===== config.mk =====
export PLATFORM = asap7
export DESIGN_NAME = fpu_divsqrt_scheduler_flat
export DESIGN_NICKNAME = d
export VERILOG_FILES = /design/src/rtl/fpu_divsqrt_scheduler_if.sv /design/src/rtl/fpu_divsqrt_scheduler.sv /design/src/flat_wrapper.sv
export SDC_FILE = /design/constraint.sdc
export NUM_CORES = 1
export LEC_CHECK = 0
export ABC_CLOCK_PERIOD_IN_PS = 740
export BUFFER_PORTS_ARGS = -buffer_cell BUFx3_ASAP7_75t_R
export CAP_MARGIN = 20
export CORE_MARGIN = 1
export CORE_UTILIZATION = 49
export CORNER = TC
export CTS_CLUSTER_DIAMETER = 40
export DETAILED_ROUTE_END_ITERATION = 7
export PLACE_DENSITY = 0.82
export SLEW_MARGIN = 30
export SYNTH_ARGS = -nofsm -noshare
export SYNTH_HDL_FRONTEND = slang
export SYNTH_SLANG_ARGS = --single-unit

===== constraint.sdc =====
# times in ps, capacitances in fF
create_clock -name clk -period 740 [get_ports clk]
set_clock_uncertainty 15 [all_clocks]
set_input_delay 148 -clock clk [delete_from_list [all_inputs] [get_ports clk]]
set_output_delay 148 -clock clk [all_outputs]
set_load 2 [all_outputs]

===== src/rtl/fpu_divsqrt_scheduler_if.sv =====
// fpu_divsqrt_scheduler_if: requester, unit and response signals of the shared div/sqrt scheduler.
// master = environment (requesters + unit), slave = scheduler.
interface fpu_divsqrt_scheduler_if #(
    parameter int NUM_REQ = 4
);
    logic [NUM_REQ-1:0]    req_valid;
    logic [NUM_REQ-1:0]    req_ready;
    logic [NUM_REQ-1:0]    req_op;
    logic [NUM_REQ*32-1:0] req_a;
    logic [NUM_REQ*32-1:0] req_b;
    logic [NUM_REQ*2-1:0]  req_mode;
    logic                  unit_start;
    logic                  unit_op;
    logic [31:0]           unit_a;
    logic [31:0]           unit_b;
    logic [1:0]            unit_mode;
    logic                  unit_done;
    logic [40:0]           unit_result;
    logic [NUM_REQ-1:0]    resp_valid;
    logic [NUM_REQ-1:0]    resp_ready;
    logic [40:0]           resp_result;
    logic                  resp_error;
    logic                  busy;

    modport master (
        output req_valid, req_op, req_a, req_b, req_mode, unit_done, unit_result, resp_ready,
        input  req_ready, unit_start, unit_op, unit_a, unit_b, unit_mode,
               resp_valid, resp_result, resp_error, busy
    );
    modport slave (
        input  req_valid, req_op, req_a, req_b, req_mode, unit_done, unit_result, resp_ready,
        output req_ready, unit_start, unit_op, unit_a, unit_b, unit_mode,
               resp_valid, resp_result, resp_error, busy
    );
endinterface


===== src/rtl/fpu_divsqrt_scheduler.sv =====
// fpu_divsqrt_scheduler: round-robin front end sharing one iterative FP div/sqrt unit, one op in flight.
// Result layout (41b): {2'b0, sign, nan, inf, zero, guard, exponent[7:0], mantissa[23:0], mode[1:0]}.
module fpu_divsqrt_scheduler #(
    parameter int NUM_REQ        = 4,
    parameter int TIMEOUT_CYCLES = 64
) (
    input logic                    clk,
    input logic                    rst,
    fpu_divsqrt_scheduler_if.slave sch
);
    localparam int OW = $clog2(NUM_REQ);
    localparam int TW = $clog2(TIMEOUT_CYCLES);

    typedef enum logic [1:0] {IDLE, ISSUE, WAIT, RESP} state_t;

    state_t             state_q;
    logic [OW-1:0]      owner_q, last_q, winner;
    logic [TW-1:0]      timer_q;
    logic               found, op_q, start_q, err_q;
    logic [31:0]        a_q, b_q;
    logic [1:0]         mode_q;
    logic [40:0]        res_q;
    logic [NUM_REQ-1:0] rvalid_q;

    // Scan downwards so the nearest valid requester after last_q is the final assignment.
    always_comb begin
        winner = last_q;
        found  = 1'b0;
        for (int k = NUM_REQ; k >= 1; k--) begin
            if (sch.req_valid[(int'(last_q) + k) % NUM_REQ]) begin
                winner = OW'((int'(last_q) + k) % NUM_REQ);
                found  = 1'b1;
            end
        end
    end

    assign sch.req_ready   = (state_q == IDLE && found) ? NUM_REQ'(1) << winner : '0;
    assign sch.unit_start  = start_q;
    assign sch.unit_op     = op_q;
    assign sch.unit_a      = a_q;
    assign sch.unit_b      = b_q;
    assign sch.unit_mode   = mode_q;
    assign sch.resp_valid  = rvalid_q;
    assign sch.resp_result = res_q;
    assign sch.resp_error  = err_q;
    assign sch.busy        = state_q != IDLE;

    always_ff @(posedge clk or posedge rst) begin
        if (rst) begin
            state_q  <= IDLE;
            owner_q  <= '0;
            last_q   <= OW'(NUM_REQ - 1);
            timer_q  <= '0;
            op_q     <= 1'b0;
            start_q  <= 1'b0;
            err_q    <= 1'b0;
            a_q      <= '0;
            b_q      <= '0;
            mode_q   <= '0;
            res_q    <= '0;
            rvalid_q <= '0;
        end else begin
            case (state_q)
                IDLE: if (found) begin
                    op_q    <= sch.req_op[winner];
                    a_q     <= sch.req_a[winner*32 +: 32];
                    b_q     <= sch.req_b[winner*32 +: 32];
                    mode_q  <= sch.req_mode[winner*2 +: 2];
                    owner_q <= winner;
                    start_q <= 1'b1;
                    state_q <= ISSUE;
                end
                ISSUE: begin
                    start_q <= 1'b0;
                    timer_q <= '0;
                    state_q <= WAIT;
                end
                WAIT: if (sch.unit_done) begin
                    res_q    <= sch.unit_result;
                    err_q    <= 1'b0;
                    rvalid_q <= NUM_REQ'(1) << owner_q;
                    state_q  <= RESP;
                end else if (timer_q == TW'(TIMEOUT_CYCLES - 1)) begin
                    res_q    <= {2'b00, a_q[31], 1'b1, 3'b000, 8'hFF, 24'hFFFFFF, mode_q};
                    err_q    <= 1'b1;
                    rvalid_q <= NUM_REQ'(1) << owner_q;
                    state_q  <= RESP;
                end else begin
                    timer_q <= timer_q + TW'(1);
                end
                RESP: if (sch.resp_ready[owner_q]) begin
                    rvalid_q <= '0;
                    last_q   <= owner_q;
                    state_q  <= IDLE;
                end
            endcase
        end
    end
endmodule

===== src/flat_wrapper.sv =====
// flat-port wrapper written by rule: the top's interface ports become plain ports
module fpu_divsqrt_scheduler_flat 
#(
    parameter int NUM_REQ        = 4,
    parameter int TIMEOUT_CYCLES = 64
)
  (clk, rst, sch_req_valid, sch_req_op, sch_req_a, sch_req_b, sch_req_mode, sch_unit_done, sch_unit_result, sch_resp_ready, sch_req_ready, sch_unit_start, sch_unit_op, sch_unit_a, sch_unit_b, sch_unit_mode, sch_resp_valid, sch_resp_result, sch_resp_error, sch_busy);
  fpu_divsqrt_scheduler_if #(.NUM_REQ(NUM_REQ)) sch_i ();
  input logic clk;
  input logic rst;
  input wire logic [$bits(sch_i.req_valid)-1:0] sch_req_valid;
  input wire logic [$bits(sch_i.req_op)-1:0] sch_req_op;
  input wire logic [$bits(sch_i.req_a)-1:0] sch_req_a;
  input wire logic [$bits(sch_i.req_b)-1:0] sch_req_b;
  input wire logic [$bits(sch_i.req_mode)-1:0] sch_req_mode;
  input wire logic [$bits(sch_i.unit_done)-1:0] sch_unit_done;
  input wire logic [$bits(sch_i.unit_result)-1:0] sch_unit_result;
  input wire logic [$bits(sch_i.resp_ready)-1:0] sch_resp_ready;
  output wire logic [$bits(sch_i.req_ready)-1:0] sch_req_ready;
  output wire logic [$bits(sch_i.unit_start)-1:0] sch_unit_start;
  output wire logic [$bits(sch_i.unit_op)-1:0] sch_unit_op;
  output wire logic [$bits(sch_i.unit_a)-1:0] sch_unit_a;
  output wire logic [$bits(sch_i.unit_b)-1:0] sch_unit_b;
  output wire logic [$bits(sch_i.unit_mode)-1:0] sch_unit_mode;
  output wire logic [$bits(sch_i.resp_valid)-1:0] sch_resp_valid;
  output wire logic [$bits(sch_i.resp_result)-1:0] sch_resp_result;
  output wire logic [$bits(sch_i.resp_error)-1:0] sch_resp_error;
  output wire logic [$bits(sch_i.busy)-1:0] sch_busy;
  assign sch_i.req_valid = sch_req_valid;
  assign sch_i.req_op = sch_req_op;
  assign sch_i.req_a = sch_req_a;
  assign sch_i.req_b = sch_req_b;
  assign sch_i.req_mode = sch_req_mode;
  assign sch_i.unit_done = sch_unit_done;
  assign sch_i.unit_result = sch_unit_result;
  assign sch_i.resp_ready = sch_resp_ready;
  assign sch_req_ready = sch_i.req_ready;
  assign sch_unit_start = sch_i.unit_start;
  assign sch_unit_op = sch_i.unit_op;
  assign sch_unit_a = sch_i.unit_a;
  assign sch_unit_b = sch_i.unit_b;
  assign sch_unit_mode = sch_i.unit_mode;
  assign sch_resp_valid = sch_i.resp_valid;
  assign sch_resp_result = sch_i.resp_result;
  assign sch_resp_error = sch_i.resp_error;
  assign sch_busy = sch_i.busy;
  fpu_divsqrt_scheduler #(.NUM_REQ(NUM_REQ), .TIMEOUT_CYCLES(TIMEOUT_CYCLES)) u_core (.clk(clk), .rst(rst), .sch(sch_i));
endmodule

==> results.sh, run 1 <==
export IMPL_dieArea_um2=306
export IMPL_r2r_cells=6
export IMPL_tns_ps=0
export IMPL_hold_ws_ps=42.0
export IMPL_synth_seq_cells=126
export IMPL_hold_viol=0
export IMPL_worst_pin_slew_ps=233
export IMPL_syn_area_per_cell_um2=0.142
export IMPL_status="complete, no violations"
export IMPL_vias_per_cell=7.13
export IMPL_path_max_fanout=28
export IMPL_dp_hpwl_um=2770
export IMPL_period_needed_ps=510
export IMPL_min_path_cells=1
export IMPL_crit_slowest_cell="DFFASRHQNx1"
export IMPL_core_um2=238
export IMPL_synth_top_cell_area_share_pct=40.7
export IMPL_synthCells=825
export IMPL_wl_per_cell_um=2.41
export IMPL_antenna_left=0
export IMPL_r2r_start="u_core.last_q[0]"
export IMPL_synth_seq_area_share_pct=40.7
export IMPL_yosys_warnings=1
export IMPL_htreeDepth=4
export IMPL_grt_pass1_vias=10100
export IMPL_cts_buffers=17
export IMPL_mappedNetlistArea_um2=117
export IMPL_cap_violations=0
export IMPL_rsz0062_at_grt="false"
export IMPL_grt_ovfl_total=0
export IMPL_grt_first_pass_wirelength_um=5300
export IMPL_final_cell_mix="447 x BUFx3, 160 x INVx1, 142 x AND3x1"
export IMPL_peakVddDrop_mv=3.50
export IMPL_post_route_drc_count=0
export IMPL_leakagePower_nw=122
export IMPL_fillers=1207
export IMPL_areaGrowthSynthToFinish_pct=42.1
export IMPL_rows=57
export IMPL_postCtsSetupBuffers=0
export IMPL_dieWidth_um=17.5
export IMPL_num_nets_final=1677
export IMPL_portBuffers=438
export IMPL_r2r_end="u_core.sch.unit_a[31]"
export IMPL_rrSetupSlack_ps=324
export IMPL_worst_slew_margin_rel_pct=27.2
export IMPL_path_clk_slew_ps=17
export IMPL_fin_ws_ps=230
export IMPL_cts_tree="done"
export IMPL_finalMaxSlewViolations=0
export IMPL_dr_first_iter_drc_count=305
export IMPL_insertion_delay_ps=84
export IMPL_holdPathEnd="u_core.sch.resp_result[1]"
export IMPL_holdCritPathClass="reg2reg"
export IMPL_detail_route_wirelength_um=3580
export IMPL_postCtsResizedCells=0
export IMPL_critical_path_required_ps=577
export IMPL_place_congestion=0.620
export IMPL_clk_root_buffer_cell="BUFx4"
export IMPL_grt_max_degree=69
export IMPL_drt_pass1_iter_count=4
export IMPL_grt_total_usage_pct=13.8
export IMPL_cts_sinks=126
export IMPL_cp_startpoint="u_core.last_q[0]"
export IMPL_max_stage_delay_ps=92
export IMPL_p_total_mw=1.47
export IMPL_hp_start="u_core.sch.resp_result[1]"
export IMPL_final_layout_size_suffix_gt1_share_pct=43.1
export IMPL_setup_viol=0
export IMPL_start_util_pct=49.4
export IMPL_critical_path_class="reg2out"
export IMPL_synthDistinctLibCells=30
export IMPL_dieHeight_um=17.5
export IMPL_power_density_nw_per_um2=8780
export IMPL_final_common_cell="BUFx3"
export IMPL_pre_cts_ws_ps=180
export IMPL_yosys_area_top_type="DFFASRHQNx1"
export IMPL_cp_start_kind="register"
export IMPL_routed_via_count=10600
export IMPL_worstPathCellList="OR3x1 > AND5x1 > OR2x6 > AND2x2 > BUFx3"
export IMPL_antenna_cells=0
export IMPL_synth_area_leaders="DFFASRHQNx1 41%, OA31x2 12%, AND3x1 11%"
export IMPL_final_util_pct=70.2
export IMPL_fin_crit_sh_pct=69.0
export IMPL_end_kind="primary output"
export IMPL_critPathArrivalTime_ps=347
export IMPL_fmax_mhz=1960
export IMPL_clock_tree_buffer_depth=2
export IMPL_ios=439
export IMPL_cts_hold_buf=0
cell type report:
type / instances / area, µm² / share of cell area [%]
multi-input combinational: 467 / 56.9 / 34.1
timing repair buffer: 457 / 40.7 / 24.4
clock buffer: 17 / 3.37 / 2.02
clock inverter: 15 / 2.23 / 1.34
tie: 126 / 5.51 / 3.30
tap: 114 / 3.32 / 1.99
sequential: 126 / 47.8 / 28.6
inverter: 162 / 7.13 / 4.27
through the flow:
| step | instances | cell area, µm² |
|---|---|---|
| after CTS | 1479 | 166 |
| after floorplan | 950 | 123 |
| final | 1484 | 167 |
| after global placement | 1445 | 160 |
| after global routing | 1484 | 167 |
| after detailed placement | 1447 | 160 |
logic make-up (layout without fill, tap and decap cells):
group,count (synthesis),in the layout,synth area share (%)
compound gates,219,219,29.7
buf+inv,231,651,10.9
flops,126,126,40.7
other cells,1,126,0.0372
simple gates,248,248,18.7
how the worst max path moves through the flow:
stage | end | slack [ps] | cells past startpoint
floorplan | u_core.last_q[0] | 96 | 1
global placement | sch_req_ready[3] | 183 | 6
detailed placement | sch_req_ready[3] | 180 | 6
CTS | sch_req_ready[3] | 160 | 5
global route | sch_req_ready[2] | 218 | 5
finish | sch_req_ready[2] | 230 | 5
Yosys cell counts, drive strengths merged:
library cell and count:
BUF 69, AND5 2, OA211 9, AOI22 33, AND4 1, AND2 7
OR3 4, OR4 2, AO32 11, OR2 3, AOI21 5, INV 162
TIEHI 1, NOR2 5, DFFASRHQN 126, AO21 11, OAI21 5, OA21 10
OA31 67, AO221 67, AND3 142, NAND2 81, OA22 1, OR5 1
critical path, delay by kind of cell (launching register included):
kind	cells	cell delay [ps]
buffers and inverters	1	19
flip-flops	1	92
AND/OR/NAND/NOR	4	152
layer usage:
metal	global-route usage (%)	up-vias	routed length (µm)
M1	-	3838	-
M2	27.4	5407	1030
M3	24.2	1076	1500
M4	10.6	252	757
M5	7.14	2	301
M6	0	0	0
M7	0	-	0
where the power goes:
group,internal (mW),total (mW),switching [mW]
Combinational,0.418,0.822,0.404
Sequential,0.354,0.435,0.0810
Clock,0.107,0.209,0.102
flip-flops by register name, indices dropped and copies added (netlist names), 2 cells and up:
name / count
u_core.last_q: 2
u_core.sch.resp_result: 41
u_core.timer_q: 6
u_core.sch.unit_a: 32
u_core.owner_q: 2
u_core.state_q: 2
u_core.sch.unit_mode: 2
u_core.sch.resp_valid: 4
u_core.sch.unit_b: 32
Power figures use the tool's default switching activity.
==> run 2: changes to the inputs <==
--- a/config.mk
+++ b/config.mk
@@ -5,15 +5,15 @@
 export SDC_FILE = /design/constraint.sdc
 export NUM_CORES = 1
 export LEC_CHECK = 0
-export ABC_CLOCK_PERIOD_IN_PS = 740
+export ABC_CLOCK_PERIOD_IN_PS = 449
 export BUFFER_PORTS_ARGS = -buffer_cell BUFx3_ASAP7_75t_R
 export CAP_MARGIN = 20
 export CORE_MARGIN = 1
-export CORE_UTILIZATION = 49
+export CORE_UTILIZATION = 44
 export CORNER = TC
 export CTS_CLUSTER_DIAMETER = 40
 export DETAILED_ROUTE_END_ITERATION = 7
-export PLACE_DENSITY = 0.82
+export PLACE_DENSITY = 0.78
 export SLEW_MARGIN = 30
 export SYNTH_ARGS = -nofsm -noshare
 export SYNTH_HDL_FRONTEND = slang
==> constraint.sdc (replaced) <==
# times in ps, capacitances in fF
create_clock -name clk -period 449 [get_ports clk]
set_clock_uncertainty 15 [all_clocks]
set_input_delay 89.8 -clock clk [delete_from_list [all_inputs] [get_ports clk]]
set_output_delay 89.8 -clock clk [all_outputs]
set_load 2 [all_outputs]
==> run 2 against run 1 <==
  * Global-route usage fell by 0.94 points
  * Register-to-register slack got worse by 250 ps
  * Design area rose by 0.71%
  * Sequential share of layout area fell by 0.20 points
  * Clock power rose by 66%
  * Sequential power rose by 64%
  * Sequential cell count did not move
  * Die area rose by 10%
  * Largest cell class unchanged
==> results.sh, run 2 (synthesized netlist as in run 1, its figures left out) <==
export IMPL_routed_via_count=10600
export IMPL_place_congestion=0.595
export IMPL_start_util_pct=44.5
export IMPL_wl_m3_um=1550
export IMPL_post_route_drc_count=0
export IMPL_clk_root_buffer_cell="BUFx4"
export IMPL_critical_path_buf_inv_count=1
export IMPL_grt_ovfl_total=0
export IMPL_dr_wl_m4_um=717
export IMPL_status="complete, no violations"
export IMPL_instances_no_fill=1494
export IMPL_num_nets_final=1681
export IMPL_dp_cells=1455
export IMPL_dieHeight_um=18.3
export IMPL_core_um2=264
export IMPL_p_switching_mw=0.967
export IMPL_critPathArrivalTime_ps=323
export IMPL_path_delay_family="simple AND/OR/NAND/NOR gates"
export IMPL_peakVddDrop_mv=6.31
export IMPL_final_util_pct=63.6
export IMPL_grt_first_pass_wirelength_um=5490
export IMPL_fin_crit_sh_pct=95.2
export IMPL_worstPathCellList="OR3x1 > AND5x1 > OR2x6 > AND2x2 > BUFx3"
export IMPL_final_cell_mix="446 x BUFx3, 160 x INVx1, 142 x AND3x1"
export IMPL_grt_pass1_vias=9867
export IMPL_dieArea_um2=336
export IMPL_dieWidth_um=18.3
export IMPL_path_clk_slew_ps=17
export IMPL_worst_slew_margin_rel_pct=31.5
export IMPL_ios=439
export IMPL_grt_total_usage_pct=12.9
export IMPL_p_total_mw=2.41
export IMPL_path_max_fanout=28
export IMPL_vias_per_cell=7.06
export IMPL_hold_viol=0
export IMPL_cts_buffers=17
export IMPL_power_density_nw_per_um2=14400
export IMPL_power_frac_clock_pct=14.3
export IMPL_wl_m2_um=1140
export IMPL_fmax_mhz=2340
export IMPL_end_kind="primary output"
export IMPL_period_needed_ps=427
export IMPL_pre_cts_ws_ps=74.3
export IMPL_dp_hpwl_um=2880
export IMPL_drt_pass1_iter_count=4
export IMPL_final_common_cell="BUFx3"
export IMPL_rows=60
export IMPL_p_int_mw=1.45
export IMPL_cts_tree="done"
export IMPL_switching_share_pct=40.1
export IMPL_crit_slowest_cell="DFFASRHQNx1"
export IMPL_antenna_cells=0
export IMPL_critical_path_required_ps=344
export IMPL_power_frac_comb_pct=56.1
export IMPL_clock_tree_buffer_depth=2
export IMPL_setup_viol=0
export IMPL_cts_sinks=126
export IMPL_cp_start_kind="register"
export IMPL_critical_path_class="reg2out"
export IMPL_dr_first_iter_drc_count=253
export IMPL_rsz0062_at_grt="false"
export IMPL_leakagePower_nw=123
export IMPL_wl_per_cell_um=2.48
export IMPL_finalMaxSlewViolations=0
export IMPL_largest_register_ffs=41
export IMPL_fin_ws_ps=21.6
export IMPL_grt_max_degree=82
export IMPL_max_stage_delay_ps=73
export IMPL_worst_pin_slew_ps=219
export IMPL_p_seq_share_pct=29.6
export IMPL_insertion_delay_ps=84
export IMPL_holdCritPathClass="in2reg"
export IMPL_cap_violations=0
export IMPL_antenna_left=0
export IMPL_detail_route_wirelength_um=3700
export IMPL_tns_ps=0
export IMPL_areaGrowthSynthToFinish_pct=43.1
export IMPL_portBuffers=438
export IMPL_htreeDepth=4
export IMPL_final_layout_size_suffix_gt1_share_pct=43.3
==> run 2: path summary, 6_finish.rpt <==
check / from / end / slack [ps] / cells after the start
max: u_core.last_q[0] / sch_req_ready[2] / 22 / 5
min: sch_unit_result[11] / u_core.sch.resp_result[11] / 6 / 3
max reg2reg: u_core.last_q[1] / u_core.sch.unit_a[4] / 78 / 6
min reg2reg: u_core.sch.resp_result[0] / u_core.sch.resp_result[0] / 43 / 1
max in group asynchronous: rst / u_core.sch.unit_a[2] / 257 / 6
min in group asynchronous: rst / u_core.sch.resp_result[15] / 8 / 3
==> run 2: area by class of cell <==
class	instances	area, µm²
tap	120	3.50
fill	1345	96.1
multi-input combinational	467	56.9
clock inverter	15	2.43
sequential	126	47.8
timing repair buffer	461	41.5
tie	126	5.51
clock buffer	17	3.37
inverter	162	7.13
==> run 2: tightest hold or removal path, stage by stage <==
cell and delay, ps:
BUFx3 14, INVx1 8, AOI22x1 9
==> run 2: through the flow <==
stage | hold slack [ps] | area (µm²)
after floorplan | 41.0 | 123
after global placement | 42.6 | 161
after detailed placement | 43.6 | 161
after CTS | 3.94 | 167
after global routing | 1.26 | 168
final | 6.07 | 168
==> run 2: timing repair <==
action | 4_1_cts | 5_1_grt
setup endpoints to repair | 1 | 1
setup buffers | 2 | 2
gates resized for setup | 0 | 0
hold buffers | 0 | 1
endpoints found under the hold margin | 0 | 8
==> run 2: power by group through the flow <==
stage / clock network, mW / registers, mW / logic, mW
6_report: 0.346 / 0.714 / 1.35
2_1_floorplan: 0 / 0.696 / 0.996
3_3_place_gp: 0 / 0.722 / 1.33
5_1_grt: 0.359 / 0.725 / 1.41
4_1_cts: 0.348 / 0.716 / 1.35
3_5_place_dp: 0 / 0.724 / 1.34
==> run 2: routing by layer <==
| metal | global-route usage, % | vias to the layer above |
|---|---|---|
| M7 | 0 | - |
| M5 | 6.17 | 2 |
| M2 | 26.6 | 5479 |
| M6 | 0 | 0 |
| M4 | 9.37 | 220 |
| M3 | 22.5 | 1006 |
| M1 | - | 3846 |
